==> config.mk <==
export PLATFORM = asap7
export DESIGN_NAME = usb3_rx_train_ctrl
export DESIGN_NICKNAME = d
export VERILOG_FILES = /design/src/rtl/usb3_rx_pkg.sv /design/src/rtl/usb3_ts_parser.sv /design/src/rtl/usb3_rx_train_ctrl.sv
export SDC_FILE = /design/constraint.sdc
export NUM_CORES = 1
export LEC_CHECK = 0
export BUFFER_PORTS_ARGS = -buffer_cell BUFx2_ASAP7_75t_R
export CAP_MARGIN = 15
export CELL_PAD_IN_SITES_DETAIL_PLACEMENT = 2
export CELL_PAD_IN_SITES_GLOBAL_PLACEMENT = 2
export CORE_MARGIN = 3
export CORE_UTILIZATION = 32
export CORNER = WC
export CTS_CLUSTER_DIAMETER = 20
export CTS_CLUSTER_SIZE = 20
export DETAILED_ROUTE_END_ITERATION = 6
export PLACE_DENSITY = 0.84
export SETUP_SLACK_MARGIN = 30.0
export SLEW_MARGIN = 0
export SYNTH_ARGS = -nofsm -noshare
export SYNTH_HDL_FRONTEND = slang
export SYNTH_SLANG_ARGS = --single-unit
==> constraint.sdc <==
# times in ps, capacitances in fF
create_clock -name local_clk -period 940 [get_ports local_clk]
set_clock_uncertainty 5 [all_clocks]
set_input_delay 141 -clock local_clk [delete_from_list [all_inputs] [get_ports local_clk]]
set_output_delay 141 -clock local_clk [all_outputs]
set_load 5 [all_outputs]
==> src/rtl/usb3_rx_pkg.sv <==
// Shared constants and types for the USB 3.0 RX training sequencer.
// Symbol codes, TS identifiers and the lock FSM encoding.
package usb3_rx_pkg;

    localparam logic [7:0]  K_COM    = 8'hBC;
    localparam logic [7:0]  TS1_ID   = 8'h4A;
    localparam logic [7:0]  TS2_ID   = 8'h45;
    localparam logic [31:0] COM_WORD = {4{K_COM}};
    localparam int          LF_DIS_SCR_BIT = 3;

    typedef enum logic [1:0] {
        HUNT   = 2'd0,
        CHECK  = 2'd1,
        LOCKED = 2'd2
    } state_t;

endpackage

==> src/rtl/usb3_ts_parser.sv <==
// TS1/TS2 ordered-set parser over the 4-symbol word stream.
// Strobes are valid in the cycle the closing word is presented.
module usb3_ts_parser
    import usb3_rx_pkg::*;
(
    input  logic        local_clk,
    input  logic        reset_n,
    input  logic [31:0] in_data,
    input  logic [3:0]  in_datak,
    input  logic        in_active,
    output logic        ts_done,
    output logic        ts_bad,
    output logic [7:0]  ts_type,
    output logic [7:0]  ts_lf
);

    logic [1:0] idx, idx_nxt;
    logic [7:0] id, id_nxt;
    logic [7:0] lf, lf_nxt;
    logic       is_com;
    logic       w1_ok;
    logic       wn_ok;

    assign is_com = (in_data == COM_WORD) && (in_datak == 4'hF);
    assign w1_ok  = (in_datak == 4'h0)
                 && (in_data[31:24] == 8'h00)
                 && (in_data[15:8] == in_data[7:0])
                 && ((in_data[15:8] == TS1_ID) || (in_data[15:8] == TS2_ID));
    assign wn_ok  = (in_datak == 4'h0) && (in_data == {4{id}});

    assign ts_type = id;
    assign ts_lf   = lf;

    always_comb begin
        idx_nxt = idx;
        id_nxt  = id;
        lf_nxt  = lf;
        ts_done = 1'b0;
        ts_bad  = 1'b0;
        if (in_active) begin
            unique case (idx)
                2'd0: begin
                    if (is_com) idx_nxt = 2'd1;
                end
                2'd1: begin
                    if (w1_ok) begin
                        idx_nxt = 2'd2;
                        id_nxt  = in_data[15:8];
                        lf_nxt  = in_data[23:16];
                    end else begin
                        ts_bad = 1'b1;
                    end
                end
                2'd2: begin
                    if (wn_ok) idx_nxt = 2'd3;
                    else       ts_bad  = 1'b1;
                end
                2'd3: begin
                    if (wn_ok) begin
                        idx_nxt = 2'd0;
                        ts_done = 1'b1;
                    end else begin
                        ts_bad = 1'b1;
                    end
                end
            endcase
            // A COM word that breaks a set is taken as the start of the next one
            if (ts_bad) idx_nxt = is_com ? 2'd1 : 2'd0;
        end
    end

    always_ff @(posedge local_clk) begin
        if (!reset_n) begin
            idx <= 2'd0;
            id  <= 8'h00;
            lf  <= 8'h00;
        end else begin
            idx <= idx_nxt;
            id  <= id_nxt;
            lf  <= lf_nxt;
        end
    end

endmodule

==> src/rtl/usb3_rx_train_ctrl.sv <==
// RX training sequencer: ordered-set lock FSM, error accounting
// and descrambler enable for the USB 3.0 receive path.
module usb3_rx_train_ctrl
    import usb3_rx_pkg::*;
#(
    parameter int unsigned LOCK_COUNT = 8,
    parameter int unsigned ERR_LIMIT  = 4,
    parameter int unsigned CNT_W      = 16
) (
    input  logic             local_clk,
    input  logic             reset_n,
    input  logic             scr_allow,
    input  logic [31:0]      in_data,
    input  logic [3:0]       in_datak,
    input  logic             in_active,
    input  logic             in_skp_err,
    output logic             ds_enable,
    output logic             link_lock,
    output logic             rx_ts1,
    output logic             rx_ts2,
    output logic [7:0]       link_func,
    output logic             scr_disabled,
    output logic [CNT_W-1:0] err_count,
    output logic             lock_lost
);

    localparam logic [7:0] LOCK_MAX = LOCK_COUNT[7:0];
    localparam logic [7:0] ERR_MAX  = ERR_LIMIT[7:0];

    logic       ts_done;
    logic       ts_bad;
    logic [7:0] ts_type;
    logic [7:0] ts_lf;
    logic       new_ts2;

    state_t     state, state_nxt;
    logic [7:0] good_cnt, good_nxt;
    logic [7:0] bad_cnt, bad_nxt;
    logic       cur_ts2, type_nxt;
    logic       lost_nxt;

    logic             skp_q;
    logic             skp_rise;
    logic [1:0]       err_inc;
    logic [CNT_W:0]   err_sum;
    logic [CNT_W-1:0] err_nxt;

    usb3_ts_parser u_parser (
        .local_clk (local_clk),
        .reset_n   (reset_n),
        .in_data   (in_data),
        .in_datak  (in_datak),
        .in_active (in_active),
        .ts_done   (ts_done),
        .ts_bad    (ts_bad),
        .ts_type   (ts_type),
        .ts_lf     (ts_lf)
    );

    assign new_ts2   = (ts_type == TS2_ID);
    assign link_lock = (state == LOCKED);

    assign skp_rise = in_skp_err & ~skp_q;
    assign err_inc  = {1'b0, ts_bad} + {1'b0, skp_rise};
    assign err_sum  = {1'b0, err_count} + (CNT_W+1)'(err_inc);
    assign err_nxt  = err_sum[CNT_W] ? '1 : err_sum[CNT_W-1:0];

    always_comb begin
        state_nxt = state;
        good_nxt  = good_cnt;
        bad_nxt   = bad_cnt;
        type_nxt  = cur_ts2;
        lost_nxt  = 1'b0;
        unique case (state)
            HUNT: begin
                if (ts_done) begin
                    good_nxt  = 8'd1;
                    type_nxt  = new_ts2;
                    state_nxt = (LOCK_MAX == 8'd1) ? LOCKED : CHECK;
                end
            end
            CHECK: begin
                if (ts_done) begin
                    if (new_ts2 == cur_ts2) begin
                        if (good_cnt + 8'd1 >= LOCK_MAX) begin
                            good_nxt  = LOCK_MAX;
                            state_nxt = LOCKED;
                        end else begin
                            good_nxt = good_cnt + 8'd1;
                        end
                    end else begin
                        good_nxt = 8'd1;
                        type_nxt = new_ts2;
                    end
                end else if (ts_bad) begin
                    good_nxt  = 8'd0;
                    state_nxt = HUNT;
                end
            end
            LOCKED: begin
                if (ts_done) begin
                    bad_nxt = 8'd0;
                end else if (ts_bad) begin
                    if (bad_cnt + 8'd1 >= ERR_MAX) begin
                        bad_nxt   = 8'd0;
                        good_nxt  = 8'd0;
                        lost_nxt  = 1'b1;
                        state_nxt = HUNT;
                    end else begin
                        bad_nxt = bad_cnt + 8'd1;
                    end
                end
            end
            default: begin
                state_nxt = HUNT;
                good_nxt  = 8'd0;
                bad_nxt   = 8'd0;
            end
        endcase
    end

    always_ff @(posedge local_clk) begin
        if (!reset_n) begin
            state        <= HUNT;
            good_cnt     <= 8'd0;
            bad_cnt      <= 8'd0;
            cur_ts2      <= 1'b0;
            skp_q        <= 1'b0;
            rx_ts1       <= 1'b0;
            rx_ts2       <= 1'b0;
            link_func    <= 8'h00;
            scr_disabled <= 1'b0;
            err_count    <= '0;
            lock_lost    <= 1'b0;
            ds_enable    <= 1'b0;
        end else begin
            state     <= state_nxt;
            good_cnt  <= good_nxt;
            bad_cnt   <= bad_nxt;
            cur_ts2   <= type_nxt;
            skp_q     <= in_skp_err;
            rx_ts1    <= ts_done & ~new_ts2;
            rx_ts2    <= ts_done & new_ts2;
            err_count <= err_nxt;
            lock_lost <= lost_nxt;
            ds_enable <= scr_allow & ~scr_disabled;
            if (ts_done) link_func <= ts_lf;
            if (ts_done && new_ts2) scr_disabled <= ts_lf[LF_DIS_SCR_BIT];
        end
    end

endmodule

# --- Yosys cells after proc, flatten, opt, wreduce, memory -nomap -nowiden ---
# Index checks and enable logic that the tools add are counted.
word_totals:
  ff_bits: 67
  wordCells: 123
op_classes:
  eq_ne: 27
  reduce_logical: 21
  magnitude_cmp: 2
  mux: 43
  bitwise: 11
  addsub: 4
op_table:
  columns: ["op", "count"]
  rows:
  - ["two-way mux 8 bit", 11]
  - ["== test 32 bit", 1]
  - ["== test 32 bit, second input constant", 1]
  - ["two-way mux 2 bit", 13]
  - ["== test 8 x 7 -> 1 bit, second input constant", 3]
  - ["one-hot mux 8 bit (3 select lines)", 1]
  - ["adder 16 x 2 -> 17 bit", 1]
  - ["adder 8 x 1 -> 8 bit, second input constant", 2]
  - ["two-way mux 16 bit", 1]
  - ["one-hot mux 8 bit (2 select lines)", 1]
  - ["inequality test 3 x 1 -> 1 bit, second input constant", 5]
  - ["two-way mux 1 bit", 12]
  - ["AND reduction 5 bit", 2]
  - ["inequality test 3 bit, second input constant", 3]
  - ["== test 8 bit", 1]
  - [">= comparator 8 x 3 -> 1 bit, second input constant", 1]
  - [">= comparator 8 x 4 -> 1 bit, second input constant", 1]
  - ["zero test 8 bit", 1]
  - ["inequality test 2 bit, second input constant", 4]
  - ["one-hot mux 2 bit (4 select lines)", 1]
  - ["inverter 1 bit", 7]
  - ["AND reduction 7 bit", 1]
  - ["== test 2 bit, second input constant", 3]
  - ["logical AND 1 bit", 6]
  - ["other kinds (17)", 25]

# --- Longest topological paths before layout ---
# Gate-level depths: netlist (run 1).
depth:
  ltp_word: 11
  depth_mapped: 18

# --- Cells and area by module ---
# A second synthesis (run 1) with hierarchy kept.
hier_totals:
  hier_cells: 404
  area_unflattened_um2: 49.003
by_module_without_submodules:
  columns: ["module", "cells_each", "area_per_inst_um2", "seq_area_each_um2", "instances"]
  rows:
  - ["usb3_rx_train_ctrl", 228, 28.110, 11.372, 1]
  - ["usb3_ts_parser", 176, 20.893, 5.249, 1]

# --- Worst setup path before layout (run 1) ---
# Ideal clock, no wire load.
synth_path:
  path_type: "input-to-reg"
  startpoint: "input in_data[12]"
  endpoint: "register err_count[14]"
  required_ps: 905.8
  setup_ps: 29.2
  path_slack_ps: -57.0
  t_arrival_ps: 962.9
  path_buffers: 2
  cell_stages: 18
  path_cell_list: "BUFx3 XNOR2x2 AND4x1 AND4x1 OA211x2 NOR3x1 OA21x2 BUFx2 FAx1 OR3x1 OR3x1 OR3x1 OR3x1 OR3x1 OR2x2 OR3x1 NAND2x1 AND3x2"
synth_via:
  elab_chain_len: 10
synth_rtl:
  columns: ["element", "line", "text"]
  rows:
  - ["start, declared", "usb3_rx_train_ctrl.sv:13", "input logic [31:0] in_data,"]
  - ["== test 8 bit / == test 8 x 7 -> 1 bit (equally long branches)", "usb3_ts_parser.sv:27, usb3_ts_parser.sv:28", null]
  - ["logical AND 1 bit / logical OR 1 bit (equally long branches)", "usb3_ts_parser.sv:27, usb3_ts_parser.sv:28", null]
  - ["logical AND 1 bit", "usb3_ts_parser.sv:28", "&& ((in_data[15:8] == TS1_ID) || (in_data[15:8] == TS2_ID));"]
  - ["two-way mux 1 bit", "usb3_ts_parser.sv:46", "if (w1_ok) begin"]
  - ["one-hot mux 1 bit (2 select lines) (*)", "usb3_ts_parser.sv:41", "unique case (idx)"]
  - ["two-way mux 1 bit (*) (2 in a row)", "usb3_ts_parser.sv:40", "if (in_active) begin"]
  - ["adder 1 x 1 -> 2 bit (*)", "usb3_rx_train_ctrl.sv:64", "assign err_inc = {1'b0, ts_bad} + {1'b0, skp_rise};"]
  - ["adder 16 x 2 -> 17 bit (*)", "usb3_rx_train_ctrl.sv:65", "assign err_sum = {1'b0, err_count} + (CNT_W+1)'(err_inc);"]
  - ["two-way mux 16 bit (*)", "usb3_rx_train_ctrl.sv:66", "assign err_nxt = err_sum[CNT_W] ? '1 : err_sum[CNT_W-1:0];"]
  - ["end signal, assigned", "usb3_rx_train_ctrl.sv:144", "err_count <= err_nxt;"]
  - ["end, declared", "usb3_rx_train_ctrl.sv:23", "output logic [CNT_W-1:0] err_count,"]
# Every way passes the cells marked *; elsewhere a longest branch is shown, timed or not. The select of a mux whose other input is x is not followed.
# A chain may end at the register's enable or synchronous reset.

# --- Final worst setup path (run 1) ---
layout_path:
  startpoint: "register u_parser.id[5], in the netlist u_parser.ts_type[5]"
  endpoint: "register err_count[14]"
layout_via:
  elab_chain_len: 9
layout_rtl:
  columns: ["element", "line", "text"]
  rows:
  - ["start, declared", "usb3_ts_parser.sv:18", "logic [7:0] id, id_nxt;"]
  - ["start signal, assigned", "usb3_ts_parser.sv:79", "id <= id_nxt;"]
  - ["== test 32 bit", "usb3_ts_parser.sv:29", "assign wn_ok = (in_datak == 4'h0) && (in_data == {4{id}});"]
  - ["logical AND 1 bit", "usb3_ts_parser.sv:29", null]
  - ["two-way mux 1 bit", "usb3_ts_parser.sv:55, usb3_ts_parser.sv:59", null]
  - ["one-hot mux 1 bit (2 select lines)", "usb3_ts_parser.sv:41", null]
  - ["two-way mux 1 bit (2 in a row)", "usb3_ts_parser.sv:40", null]
  - ["adder 1 x 1 -> 2 bit", "usb3_rx_train_ctrl.sv:64", null]
  - ["adder 16 x 2 -> 17 bit", "usb3_rx_train_ctrl.sv:65", null]
  - ["two-way mux 16 bit", "usb3_rx_train_ctrl.sv:66", null]
# Every way passes these cells. The select of a mux whose other input is x is not followed.

==> results by group, run 1 <==
Run status
  • Status: finished, final reports clean

Finish
  • Multi-input logic area: just over 30 µm²
  • Nets@finish: about 540
  • ANT cells: 0
  • Post-route design area: ~60 µm²
  • Sequential Area: between 15 and 20 µm²
  • Layout area overhead: 15.3%
  • Commonest non-fill, non-tap cell in the layout: BUFx2
  • Fillers: between 900 and 1k
  • Fraction of layout cells with a size suffix above 1: 39.9%
  • Highest-count cells in the layout ignoring fill and taps: 85 x BUFx2, 70 x INVx1, 56 x DFFHQNx1

Critical path
  • Worst Path Required: approximately 1000 ps
  • Slowest CP cell: DFFHQNx1
  • Cells along the critical path: INVx1 > AO21x1 > AND4x1 > AND4x1 > AOI21x1 > OA21x2 > FAx1 > OR3x1 > OR3x1 > OR3x1 > OR3x1 > OR3x1 > OR2x2 > OR3x1 > NAND2x1 > AND3x2
  • CP startpoint: u_parser.ts_type[5]
  • CP Max Fanout: 7
  • Crit. End Element: register
  • FF-to-FF Start: u_parser.ts_type[5]
  • Worst path max stage delay: 122 ps
  • Critical Path Start Type: register
  • WS Path Type: register to register
  • CP dominant cell by count: OR3x1
  • Crit path arrival time: approximately 930 ps

Floorplan
  • IO Pins: approximately 70
  • Starting Density: between 30% and 40%
  • Total die area: 358 µm²
  • Core area: 160 µm²
  • Die height: 18.9 µm
  • Die W: 18.9 µm
  • # rows: between 40 and 50

Power
  • Power Total: around 0.13 mW
  • Pleak: 809 nW
  • VDD IR max: roughly 660 µV
  • PwrDens: roughly 2200 mW/mm²

Min path
  • HP Start: scr_allow
  • Hold WC Path Type: input port to register

Global route
  • Vias in the first global route: 3945
  • Overflow after GRT: 0
  • First-pass GRT wire length: around 2.2 mm
  • Pin count of the biggest net entering global routing: 36
  • GRT Total Usage: approximately 4.8%

CTS
  • Post-CTS sizing: 0
  • Clock sinks: 57
  • Setup bufs post-CTS: 0
  • Clock latency on the worst-skew pair: 90 ps
  • Root Driver: BUFx4
  • TritonCTS buffer count: 9
  • Cts hold-fix bufs: 0
  • CTS max path bufs: 2
  • # H-tree levels: 3
  • Worst-path clk slew: between 30 and 40 ps
  • CTS tree: built

Logic synthesis
  • Post-synth cell types: 29
  • Syn Nets: roughly 490
  • Synth Instances: roughly 450
  • Register area share after synthesis: 31.2%
  • Post-synthesis register bit count: 57
  • Synthesized area: ~53 µm²
  • Synth area leader: DFFHQNx1
  • YS warnings: 1
  • Dominant cells by area after synthesis: DFFHQNx1 31%, XOR2x2 6.9%, OA211x2 5.9%
  • Synth top area share: a little under a third
  • Avg Cell Area, Syn: 0.120 µm²

Placed design
  • DP Area: approximately 60 µm²
  • GPL Wtd Cong: 0.539
  • Post-DP HPWL: 1.22 mm
  • Buffers on Ports: 70

Timing
  • # setup viols final: 0
  • Final hold vios: 0
  • RSZ-0062 raised after global routing: false
  • Worst slew pin tran: ~270 ps
  • Max-slew violations: 0
  • Fmax: 1150 MHz
  • Relative slew slack: 17.0%
  • Fin crit share: 92.5%
  • Post-layout min period: about 870 ps
  • Fin Setup TNS: 0 ps

Detailed routing
  • WL final: 1.47 mm
  • Drt initial violations: 122
  • Drt pass-1 iters: 2
  • ANT nets after route: 0
  • Via-to-Cell Ratio: a little under 7
  • Vias: 4078
  • Drt wl/cell: 2.47 µm
  • Residual DRC: 0

Job
  • Max-cap violation count: 0
==> final timing paths <==
check                       end  slack [ps]  depth (start not counted)
setup / recovery  err_count[14]          71                         16
hold / removal        ds_enable          70                          2
setup reg to reg  err_count[14]          71                         16
hold reg to reg     good_cnt[2]          74                          1
==> state kept, by name (all words and copies together), names as in the netlist <==
signal	cells
bad_cnt	2
cur_ts2	1
ds_enable	1
err_count	16
good_cnt	4
link_func	8
lock_lost	1
rx_ts1	1
rx_ts2	1
scr_disabled	1
skp_q	1
state	2
u_parser.idx	2
u_parser.ts_lf	8
u_parser.ts_type	8
==> stage by stage <==
| step | setup slack (ps) | hold slack [ps] | util (%) | cells |
|---|---|---|---|---|
| final | 70.8 | 69.8 | 38.5 | 596 |
| after global routing | 32.4 | 65.1 | 38.5 | 596 |
| after CTS | 61.5 | 67.1 | 38.5 | 596 |
| after detailed placement | -1.95 | 74.3 | 37.0 | 580 |
| after global placement | 14.4 | 73.1 | 37.0 | 580 |
| after floorplan | -18.6 | 70.0 | - | 446 |
==> Yosys cell counts, drive strengths merged <==
library cell,number
XOR2,23
FA,1
OA211,27
NAND3,3
AOI21,6
AND2,11
AO32,1
OR2,3
AND4,20
OR5,2
AND5,13
XNOR2,18
AO221,2
AO21,26
AO22,1
OA21,17
AOI221,1
INV,70
NOR2,10
OAI21,15
DFFHQN,57
NAND2,21
BUF,42
OR3,21
AND3,24
NOR3,2
OR4,9
==> routing by layer <==
metal	vias up	routed length (µm)	global-route usage, %
M1	1618	-	-
M2	2249	598	10.0
M3	184	667	9.16
M4	27	170	2.94
M5	0	35	1.15
M6	0	0	0
M7	-	0	0
==> critical path: cells and delay by family (launching register included) <==
kind / cells / cell delay (ps)
adder cells (fa/ha/maj): 1 / 37
flip-flops: 1 / 122
buffers and inverters: 1 / 51
AND/OR/NAND/NOR: 11 / 512
AO/OA/AOI/OAI: 3 / 117
==> kinds of logic after synthesis <==
group / count (synthesis) / share of synthesized area [%]
flip-flops: 57 / 31.2
XOR/XNOR: 41 / 12.3
buffers and inverters: 112 / 11.6
AND/OR/NAND/NOR: 139 / 25.1
adder cells (fa/ha/maj): 1 / 0.383
AO/OA/AOI/OAI: 96 / 19.4
==> area by class of cell <==
class | count | area share (%)
multi-input cells | 277 | 49.6
flip-flops and latches | 57 | 27.1
repair buffers | 84 | 9.96
inverters | 70 | 4.98
well taps | 92 | 4.36
clock buffers | 15 | 3.89
clock inverters | 1 | 0.119
==> power by group <==
group / switching, mW / internal, mW
registers: 0.000167 / 0.0567
clock network: 0.0218 / 0.0397
logic: 0.00711 / 0.00643
No activity file was read; power rests on OpenSTA's default activity.
==> run 2, diff against run 1 <==
--- a/config.mk
+++ b/config.mk
@@ -10,12 +10,12 @@
 export CELL_PAD_IN_SITES_DETAIL_PLACEMENT = 2
 export CELL_PAD_IN_SITES_GLOBAL_PLACEMENT = 2
 export CORE_MARGIN = 3
-export CORE_UTILIZATION = 32
+export CORE_UTILIZATION = 39
 export CORNER = WC
 export CTS_CLUSTER_DIAMETER = 20
 export CTS_CLUSTER_SIZE = 20
 export DETAILED_ROUTE_END_ITERATION = 6
-export PLACE_DENSITY = 0.84
+export PLACE_DENSITY = 0.94
 export SETUP_SLACK_MARGIN = 30.0
 export SLEW_MARGIN = 0
 export SYNTH_ARGS = -nofsm -noshare
==> constraint.sdc (replaced) <==
# times in ps, capacitances in fF
create_clock -name local_clk -period 1020 [get_ports local_clk]
set_clock_uncertainty 5 [all_clocks]
set_input_delay 153 -clock local_clk [delete_from_list [all_inputs] [get_ports local_clk]]
set_output_delay 153 -clock local_clk [all_outputs]
set_load 5 [all_outputs]
==> results by group, run 2 (synthesis results as in run 1) <==
Run status
  • Status: finished, final reports clean

Detailed routing
  • M3 WL: 678 µm (+1.6%)
  • Wire length on M2: 546 µm (-8.7%)
  • Drt initial violations: 98 (-20%)
  • Vias: 4080 (+0.049%)
  • Drt pass-1 iters: 4 (+2)
  • WL final: 1.45 mm (-1.5%)
  • Routed wl M4: 184 µm (+8.2%)
  • ANT nets after route: 0 (unchanged)
  • Max Used Layer: M5
  • Residual DRC: 0 (unchanged)
  • Via-to-Cell Ratio: 7.06 (+3.2%)
  • Drt wl/cell: 2.51 µm (+1.6%)

Global route
  • First-pass GRT wire length: 2.20 mm (+0.18%)
  • Overflow after GRT: 0 (unchanged)
  • GRT Total Usage: 5.44% (+0.66 points)
  • Pin count of the biggest net entering global routing: 46 (+28%)
  • Vias in the first global route: 4048 (+2.6%)

Placed design
  • Post-DP HPWL: 1.18 mm (-3.8%)
  • DP Area: 58.1 µm² (-1.6%)
  • GPL Wtd Cong: 0.544 (+0.85%)
  • Buffers on Ports: 70 (unchanged)

Power
  • Power Total: 0.121 mW (-9.0%)
  • VDD IR max: 639 µV (-3.4%)
  • Switching Share: 22.0% (+0.11 points)
  • PwrDens: 2000 mW/mm² (-7.5%)
  • Clk pwr share: 46.0% (-0.3 points)
  • Seq pwr share: 43.6% (+0.6 points)
  • Combinational share of power: 10.4% (-0.3 points)
  • Pleak: 795 nW (-1.7%)
  • NetSw: 0.0266 mW (-8.5%)
  • P_int: 0.0934 mW (-9.2%)

Finish
  • Largest register by flop count: err_count
  • Layout area overhead: 13.4%
  • Highest-count cells in the layout ignoring fill and taps: 74 x BUFx2, 70 x INVx1, 57 x DFFHQNx1
  • Post-route design area: 60.5 µm² (-1.7%)
  • Nets@finish: 531 (-1.8%)
  • ANT cells: 0 (unchanged)
  • Number of flip-flops in the largest register: 16 (unchanged)
  • Commonest non-fill, non-tap cell in the layout: BUFx2
  • Fraction of layout cells with a size suffix above 1: 38.5% (-1.4 points)

CTS
  • CTS tree: built
  • Cts hold-fix bufs: 0 (unchanged)
  • Worst-path clk slew: 31 ps (about the same)
  • Setup bufs post-CTS: 0 (unchanged)
  • # H-tree levels: 3 (unchanged)
  • Post-CTS sizing: 0 (unchanged)
  • Root Driver: BUFx4
  • Clock sinks: 57 (unchanged)
  • TritonCTS buffer count: 9 (unchanged)
  • Clock latency on the worst-skew pair: 90 ps (about the same)
  • CTS max path bufs: 2 (unchanged)

Floorplan
  • Starting Density: 40.3% (+6.9 points)
  • Die W: 17.7 µm (-6.4%)
  • # rows: 42 (-8.7%)
  • Die height: 17.7 µm (-6.4%)
  • IO Pins: 71 (unchanged)
  • Core area: 132 µm² (-17%)
  • Total die area: 313 µm² (-12%)

Job
  • Max-cap violation count: 0 (unchanged)

Critical path
  • Worst Path Required: 1082 ps (+80 ps)
  • WS Path Type: register to register
  • Worst R2R Path Depth: 16 (unchanged)
  • R2R Setup Slk: 101 ps (+30 ps)
  • CP Max Fanout: 6 (-1)
  • Crit. End Element: register
  • Crit path arrival time: 981 ps (+50 ps)
  • Critical Path Start Type: register

Timing
  • Fmax: 1090 MHz (-5.4%)
  • RSZ-0062 raised after global routing: false
  • # setup viols final: 0 (unchanged)
  • Max-slew violations: 0 (unchanged)
  • Relative slew slack: 17.1% (+0.12 points)
  • Final hold vios: 0 (unchanged)
  • Fin Setup TNS: 0 ps (unchanged)
  • Worst slew pin tran: 265 ps (-0.392 ps)
  • Fin crit share: 90.1% (-2.4 points)
  • Post-layout min period: 919 ps (+49.6 ps)
  • Worst hold slack: 80.3 ps (+10.5 ps)

Min path
  • Hold WC Path Type: register to register
  • Hold path cells: 1 (-1)
-- run 2: changes by cell type in the layout (fill, tap and decap cells not counted), sizes merged --
cell / previous run / this run
BUF: 99 / 89
-- run 2: path summary, 6_finish.rpt --
path,startpoint,end
worst max-delay path,u_parser.ts_type[2],err_count[14]
worst min-delay path,good_cnt[2],good_cnt[2]
worst max register to register,u_parser.ts_type[2],err_count[14]
worst min register to register,good_cnt[2],good_cnt[2]
-- run 2: layout make-up --
cell class / count / area, µm²
inverters: 70 / 3.06
repair buffers: 74 / 5.39
flip-flops and latches: 57 / 16.6
multi-input cells: 277 / 30.5
fillers: 876 / 71.8
clock inverters: 1 / 0.0729
well taps: 84 / 2.45
clock buffers: 15 / 2.35
-- run 2: power groups by stage --
| stage | combinational, mW | clock, mW | sequential [mW] |
|---|---|---|---|
| 2_1_floorplan | 0.00785 | 0 | 0.0546 |
| 3_3_place_gp | 0.0123 | 0 | 0.0546 |
| 3_5_place_dp | 0.0126 | 0 | 0.0546 |
| 4_1_cts | 0.0126 | 0.0559 | 0.0526 |
| 5_1_grt | 0.0132 | 0.0577 | 0.0526 |
| 6_report | 0.0126 | 0.0555 | 0.0526 |
-- run 2: per-stage QoR --
step / util (%) / setup WS (ps) / instances
2_1_floorplan: - / 31.8 / 446
3_3_place_gp: 43.9 / 35.7 / 562
3_5_place_dp: 43.9 / 17.0 / 562
4_1_cts: 45.7 / 98.1 / 578
5_1_grt: 45.7 / 67.8 / 578
6_report: 45.7 / 101 / 578
-- run 2: routing by layer --
metal | GRT usage [%] | vias up
M7 | 0 | -
M1 | - | 1598
M6 | 0 | 0
M4 | 3.50 | 34
M3 | 10.7 | 184
M5 | 1.47 | 0
M2 | 10.8 | 2264
-- run 2: critical path, stage by stage (launching register included) --
cell	delay, ps
DFFHQNx1	117
INVx1	55
AND3x1	37
OA211x2	50
AND4x1	35
AOI21x1	23
OA21x2	52
FAx1	49
OR3x1	72
OR3x1	62
OR3x1	53
OR3x1	49
OR3x1	62
OR2x2	51
OR3x1	56
NAND2x1	21
AND3x2	44
